<file path="config.mk">
export PLATFORM = ihp-sg13g2
export DESIGN_NAME = lfsr_mem_writer
export DESIGN_NICKNAME = d
export VERILOG_FILES = /design/src/rtl/lfsr_mem_pkg.sv /design/src/rtl/lfsr_mem_writer_lfsr16_step.sv /design/src/rtl/lfsr_mem_writer.sv
export SDC_FILE = /design/constraint.sdc
export NUM_CORES = 1
export LEC_CHECK = 0
export ABC_AREA = 1
export ABC_CLOCK_PERIOD_IN_PS = 2700
export BUFFER_PORTS_ARGS = -buffer_cell sg13g2_buf_2
export CAP_MARGIN = 20
export CORE_ASPECT_RATIO = 0.6
export CORE_MARGIN = 20
export CORE_UTILIZATION = 48
export DETAILED_ROUTE_END_ITERATION = 10
export MAX_ROUTING_LAYER = Metal4
export PLACE_DENSITY = 0.76
export SYNTH_ARGS = -nofsm -noshare
export SYNTH_HDL_FRONTEND = slang
export SYNTH_SLANG_ARGS = --single-unit
export TNS_END_PERCENT = 5
</file>
<file path="constraint.sdc">
create_clock -name Clock -period 2.7 [get_ports Clock]
set_clock_uncertainty 0.1 [all_clocks]
set_input_delay 0.405 -clock Clock [delete_from_list [all_inputs] [get_ports Clock]]
set_output_delay 0.405 -clock Clock [all_outputs]
set_load 0.05 [all_outputs]
</file>
<file path="src/rtl/lfsr_mem_pkg.sv">
// -----------------------------------------------------------------------------
// lfsr_mem_pkg
//
// Shared definitions for the LFSR-addressed associative memory. The write side
// (lfsr_mem_writer) and the search side both import this package, so the
// address sequence, seed and capacity are defined in exactly one place.
//
// Contents:
//   wr_state_e           - writer FSM state encoding (IDLE / WRITE / FULL)
//   LFSR16_TAPS          - feedback taps of x^16 + x^14 + x^13 + x^11 + 1
//   LFSR16_SEED_DEFAULT  - power-on / restart address, also the substitute
//                          used whenever a zero seed is configured
//   MAX_WRITES_16        - number of distinct nonzero states of the LFSR
//   lfsr16_next()        - one Fibonacci step of the 16-bit LFSR
// -----------------------------------------------------------------------------
package lfsr_mem_pkg;

  typedef enum logic [1:0] {
    IDLE  = 2'd0,
    WRITE = 2'd1,
    FULL  = 2'd2
  } wr_state_e;

  // Bits 15, 13, 12 and 10 feed the XOR that becomes the new LSB.
  localparam logic [15:0] LFSR16_TAPS         = 16'hB400;
  localparam logic [15:0] LFSR16_SEED_DEFAULT = 16'h0001;
  localparam logic [15:0] MAX_WRITES_16       = 16'hFFFF;

  // Fibonacci form: shift left, the parity of the tapped bits enters at bit 0.
  // From any nonzero state the sequence visits all 65535 nonzero values.
  function automatic logic [15:0] lfsr16_next(input logic [15:0] s);
    return {s[14:0], ^(s & LFSR16_TAPS)};
  endfunction

endpackage

</file>
<file path="src/rtl/lfsr_mem_writer_lfsr16_step.sv">
// -----------------------------------------------------------------------------
// lfsr16_step
//
// Purely combinational next-state of the 16-bit maximal-length LFSR. Kept as a
// separate module so the search-side address generator instantiates the very
// same logic and both sides walk an identical address sequence.
//
// Ports:
//   state_i  in  16  current LFSR state
//   next_o   out 16  LFSR state after one step
// -----------------------------------------------------------------------------
module lfsr16_step
  import lfsr_mem_pkg::*;
(
  input  logic [15:0] state_i,
  output logic [15:0] next_o
);

  assign next_o = lfsr16_next(state_i);

endmodule

</file>
<file path="src/rtl/lfsr_mem_writer.sv">
// -----------------------------------------------------------------------------
// lfsr_mem_writer
//
// Write-side sequencer of the LFSR-addressed associative memory. Each byte
// accepted on the Data_in / Data_valid / Data_ready handshake is written to the
// memory at the current LFSR address, after which the LFSR advances and the
// write count increments. Once MAX_WRITES bytes have been stored the writer
// parks in FULL and refuses further data until Clear or Reset.
//
// Timing: a handshake at edge N raises Mem_WR for the cycle after N; at the
// following edge the LFSR steps and WR_Count increments. One byte is taken
// every two cycles at most.
//
// Parameters:
//   ADDR_W      address / LFSR width (16 only)
//   DATA_W      data byte width
//   SEED        first address after Reset/Clear; zero is replaced by 16'h0001
//   MAX_WRITES  writes accepted before Full
//
// Ports:
//   Clock        in   1       system clock, rising edge
//   Reset        in   1       synchronous reset, active low
//   Clear        in   1       synchronous restart, active high
//   Data_in      in   DATA_W  byte to store
//   Data_valid   in   1       Data_in valid
//   Data_ready   out  1       writer accepts Data_in this cycle
//   Mem_Address  out  ADDR_W  registered memory write address
//   Mem_Data     out  DATA_W  registered memory write data
//   Mem_WR       out  1       registered one-cycle write strobe
//   WR_Count     out  16      number of completed writes
//   Full         out  1       WR_Count has reached MAX_WRITES
//   Busy         out  1       a write is in flight (state WRITE)
// -----------------------------------------------------------------------------
module lfsr_mem_writer
  import lfsr_mem_pkg::*;
#(
  parameter int unsigned ADDR_W     = 16,
  parameter int unsigned DATA_W     = 8,
  parameter logic [15:0] SEED       = LFSR16_SEED_DEFAULT,
  parameter logic [15:0] MAX_WRITES = MAX_WRITES_16
) (
  input  logic              Clock,
  input  logic              Reset,
  input  logic              Clear,
  input  logic [DATA_W-1:0] Data_in,
  input  logic              Data_valid,
  output logic              Data_ready,
  output logic [ADDR_W-1:0] Mem_Address,
  output logic [DATA_W-1:0] Mem_Data,
  output logic              Mem_WR,
  output logic [15:0]       WR_Count,
  output logic              Full,
  output logic              Busy
);

  // An all-zero LFSR would lock up, so a zero seed falls back to the default.
  localparam logic [15:0] SEED_EFF =
    (SEED == 16'h0000) ? LFSR16_SEED_DEFAULT : SEED;

  // Count increment that sticks at MAX_WRITES instead of wrapping.
  function automatic logic [15:0] sat_inc(input logic [15:0] v);
    return (v == MAX_WRITES) ? v : v + 16'd1;
  endfunction

  wr_state_e         state_q, state_d;
  logic [15:0]       lfsr_q, lfsr_d;
  logic [15:0]       lfsr_step;
  logic [15:0]       cnt_q, cnt_d;
  logic [15:0]       cnt_inc;
  logic [ADDR_W-1:0] addr_q, addr_d;
  logic [DATA_W-1:0] data_q, data_d;
  logic              wr_q, wr_d;
  logic              ready;
  logic              full;
  logic              accept;

  lfsr16_step u_step (
    .state_i (lfsr_q),
    .next_o  (lfsr_step)
  );

  assign cnt_inc = sat_inc(cnt_q);
  assign full    = (cnt_q == MAX_WRITES);

  // Ready is gated by Reset and Clear so that nothing can be accepted in a
  // cycle whose edge is going to restart the writer anyway.
  assign ready  = Reset && !Clear && (state_q == IDLE) && !full;
  assign accept = Data_valid && ready;

  // ---------------------------------------------------------------------------
  // FSM: state register
  // ---------------------------------------------------------------------------
  always_ff @(posedge Clock) begin
    if (!Reset) begin
      state_q <= IDLE;
    end else begin
      state_q <= state_d;
    end
  end

  // ---------------------------------------------------------------------------
  // FSM: next-state logic
  // ---------------------------------------------------------------------------
  always_comb begin
    state_d = state_q;
    if (Clear) begin
      state_d = IDLE;
    end else begin
      case (state_q)
        IDLE:    if (accept) state_d = WRITE;
        WRITE:   state_d = (cnt_inc == MAX_WRITES) ? FULL : IDLE;
        FULL:    state_d = FULL;
        default: state_d = IDLE;
      endcase
    end
  end

  // ---------------------------------------------------------------------------
  // FSM: outputs
  // ---------------------------------------------------------------------------
  always_comb begin
    Data_ready = ready;
    Full       = full;
    Busy       = (state_q == WRITE);
  end

  // ---------------------------------------------------------------------------
  // Datapath next-state. Address and data only change on a handshake so they
  // hold the last written values between writes. A Clear arriving during
  // WRITE cannot recall the strobe already on the bus, but it does stop the
  // LFSR step and the count increment so the restart is clean.
  // ---------------------------------------------------------------------------
  always_comb begin
    lfsr_d = lfsr_q;
    cnt_d  = cnt_q;
    addr_d = addr_q;
    data_d = data_q;
    wr_d   = 1'b0;
    if (Clear) begin
      lfsr_d = SEED_EFF;
      cnt_d  = 16'h0000;
    end else if (accept) begin
      addr_d = lfsr_q;
      data_d = Data_in;
      wr_d   = 1'b1;
    end else if (state_q == WRITE) begin
      lfsr_d = lfsr_step;
      cnt_d  = cnt_inc;
    end
  end

  // ---------------------------------------------------------------------------
  // Datapath registers
  // ---------------------------------------------------------------------------
  always_ff @(posedge Clock) begin
    if (!Reset) begin
      lfsr_q <= SEED_EFF;
      cnt_q  <= 16'h0000;
      addr_q <= '0;
      data_q <= '0;
      wr_q   <= 1'b0;
    end else begin
      lfsr_q <= lfsr_d;
      cnt_q  <= cnt_d;
      addr_q <= addr_d;
      data_q <= data_d;
      wr_q   <= wr_d;
    end
  end

  assign Mem_Address = addr_q;
  assign Mem_Data    = data_q;
  assign Mem_WR      = wr_q;
  assign WR_Count    = cnt_q;

endmodule

</file>
==> flow_summary.json <==
{
  "maxCapViolCount": 0,
  "syn_avg_cell_area_um2": 16.4,
  "relSlewSlack_pct": 81.8,
  "post_cts_resized": 0,
  "track_usage_pct": 8.98,
  "initial_core_util_pct": 50.8,
  "die_w_um": 173,
  "synthesis.area_um2": 5080,
  "tns_ps": 0,
  "grt_pass1_vias": 2526,
  "cts_tree": "done",
  "wl_metal4_um": 152,
  "worstPathArrival_ps": 1980,
  "slowest_stage": "dfrbpq_1",
  "io-pin-count": 56,
  "avgViaCountPerCell": 5.18,
  "violations": "max-fanout violations",
  "layout_min_cycle_time_ps": 2480,
  "synthTopCellsByArea": "dfrbpq_1, o21ai_1, a21oi_1",
  "crit_required_ps": 2190,
  "yosys.area.top_type_share_pct": 56.9,
  "max_stage_delay_ps": 250,
  "path_cells": "nand2_2, nor3_2, nand4_1, buf_2, nor3_2, nand4_1, buf_2, nor3_2, nand3_1, buf_4, inv_4, nor2b_2, buf_2",
  "cts.path.max_buffers": 2,
  "worstPathMaxFanout": 6,
  "rr_startpoint": "WR_Count[0]$_SDFFE_PP0P_",
  "drive_gt1_share_pct": 18.2,
  "antenna_left": 0,
  "clk_pin_slew_worst_paths_ps": 30,
  "clock_sinks": 59,
  "dr.pass1.iters": 4,
  "wl_per_cell_um": 20.3,
  "slew_viol_final": 0,
  "rows": 20,
  "tightest_slew_ps": 455,
  "grt-ovfl-total": 0,
  "vias": 2368,
  "synthCells": 310,
  "setup_violations": 0,
  "vdd_drop_max_v": 0.00386,
  "drtIter0Drc": 99,
  "grt_antenna_before_repair": 0,
  "nFillCells": 527,
  "reg2reg_slack_ps": 490,
  "fin_nets": 466,
  "io_buffer_count": 55,
  "gp_congestion": 0.675,
  "synth_top_area_cell": "dfrbpq_1",
  "stdcell_area_um2": 6460,
  "start_kind": "flop",
  "cts_made_buffers": 17,
  "regArea_um2": 2890,
  "ys_types": 25,
  "dpl_cell_area_um2": 5980,
  "cp_top_family": "simple AND/OR/NAND/NOR gates",
  "cp-end-kind": "output port",
  "area_growth_pct": 27.0,
  "drc": 0,
  "clk_latency_ps": 320,
  "synth-seq-area-share_pct": 56.9,
  "ys.flop_type": "dfrbpq_1",
  "timing.fmax_ghz": 0.403,
  "status": "finished, violations left",
  "post-dp-hpwl_mm": 7.25,
  "cts_max_level": 4,
  "n_tap_cell": 0,
  "min_path_cells": 3,
  "powerDensity_nw_per_um2": 316,
  "ys_warn_count": 1,
  "synth.most_common_cell": "o21ai_1",
  "multi_input_area_um2": 1750,
  "crit_buf_inv": 5,
  "reg2reg_depth": 17,
  "timing.hold.worst.start": "Reset",
  "hold_path_end": "Mem_Address[15]$_SDFFE_PN0P_",
  "synth-seq-cells": 59,
  "hold_class": "in2reg",
  "diodes": 0,
  "die_y_um": 120,
  "worstReg2RegEnd": "Mem_Address[6]$_SDFFE_PN0P_",
  "die_area_um2": 20700,
  "cts_post_setup_buffers_inserted": 0,
  "grt_pass1_wl_mm": 15.0,
  "grt_max_degree": 17,
  "drv_fanout": 1,
  "wl_metal2_mm": 4.51,
  "cts-root-buf": "buf_4",
  "dr_wl_metal3_mm": 4.60,
  "worstSetupPathType": "reg2out",
  "core_um2": 10000,
  "period_share_pct": 91.9,
  "synthTopCellsByCount": "o21ai_1, a21oi_1, dfrbpq_1",
  "leakage_nw": 253,
  "p_total_w": 0.00204,
  "hold_buffers": 0,
  "drt_wl_total_mm": 9.27,
  "hold_viol": 0,
  "rsz0062_at_grt": "false"
}
routing by layer:
layer	track usage, %	vias up	share of wire, %
Metal1	-	1301	-
Metal2	15.2	1035	49
Metal3	11.0	32	50
Metal4	0	0	1.6
Metal5	-	-	0
stage by stage:
step	hold slack [ps]	worst slack [ps]	util, %	std cells
2_1_floorplan	180	568	-	368
3_3_place_gp	176	615	59.7	429
3_5_place_dp	184	402	59.7	429
4_1_cts	159	97.5	63.9	451
5_1_grt	159	38.1	64.5	457
6_report	168	219	64.5	457
logic make-up after synthesis:
logic type | Yosys count | share of synthesized area (%)
AND/OR/NAND/NOR | 59 | 10.1
buffers and inverters | 61 | 8.60
flip-flops | 59 | 56.9
XOR/XNOR | 9 | 2.57
other | 1 | 0.143
AO/OA/AOI/OAI | 121 | 21.8
report_power, final:
group	internal, W	total [W]	switching [W]
Combinational	0.0000323	0.000122	0.0000894
Clock	0.000450	0.000696	0.000245
Sequential	0.00121	0.00123	0.0000105
registers in the layout (all words and copies together), names as in the netlist:
register / flops
Mem_Address: 16
WR_Count: 16
lfsr_q: 16
Mem_Data: 8
state_q: 2
Mem_WR: 1
area by class of cell:
cell class	instances	share of cell area (%)
tie	59	6.63
multi-input combinational	189	27.1
clock inverter	5	0.421
inverter	42	3.65
sequential	59	44.8
clock buffer	17	6.07
timing repair buffer	86	11.4
worst reg2reg max path, stage delays in order (launching register included):
cell and delay, ps:
dfrbpq_1 250, nand2_2 80, nor3_2 130, nand4_1 130, buf_2 110, nor3_2 160
nand4_1 160, buf_2 120, nor3_2 90, nand3_1 100, buf_4 100, inv_4 30
nor2b_2 40, nand2_2 70, inv_2 80, buf_1 150, o21ai_1 130, a21oi_1 50
layout by cell type (no fill, tap or decap), types with 3 or more instances in the layout:
cell type  Yosys  routed
buf_1         12      28
nand3_1        4       4
dfrbpq_1      59      59
nand2_1       23      23
a21oi_1       59      59
nor3_2         3       3
buf_8          2      16
nor2b_1       13      13
nor2_1         8       8
inv_1         40      45
o21ai_1       60      60
xnor2_1        8       8
tiehi          1      59
buf_2          1      57
worst max path at each step:
stage | cells past startpoint | slack [ps] | end | from
2_1_floorplan | 10 | 570 | Full | WR_Count[0]$_SDFFE_PP0P_
3_3_place_gp | 13 | 610 | state_q[1]$_SDFFE_PP0P_ | WR_Count[0]$_SDFFE_PP0P_
3_5_place_dp | 14 | 400 | Mem_Address[3]$_SDFFE_PN0P_ | WR_Count[0]$_SDFFE_PP0P_
4_1_cts | 10 | 100 | Data_ready | WR_Count[0]$_SDFFE_PP0P_
5_1_grt | 13 | 40 | Data_ready | WR_Count[0]$_SDFFE_PP0P_
6_report | 13 | 220 | Data_ready | WR_Count[0]$_SDFFE_PP0P_
(Power assumes the default switching activity.)
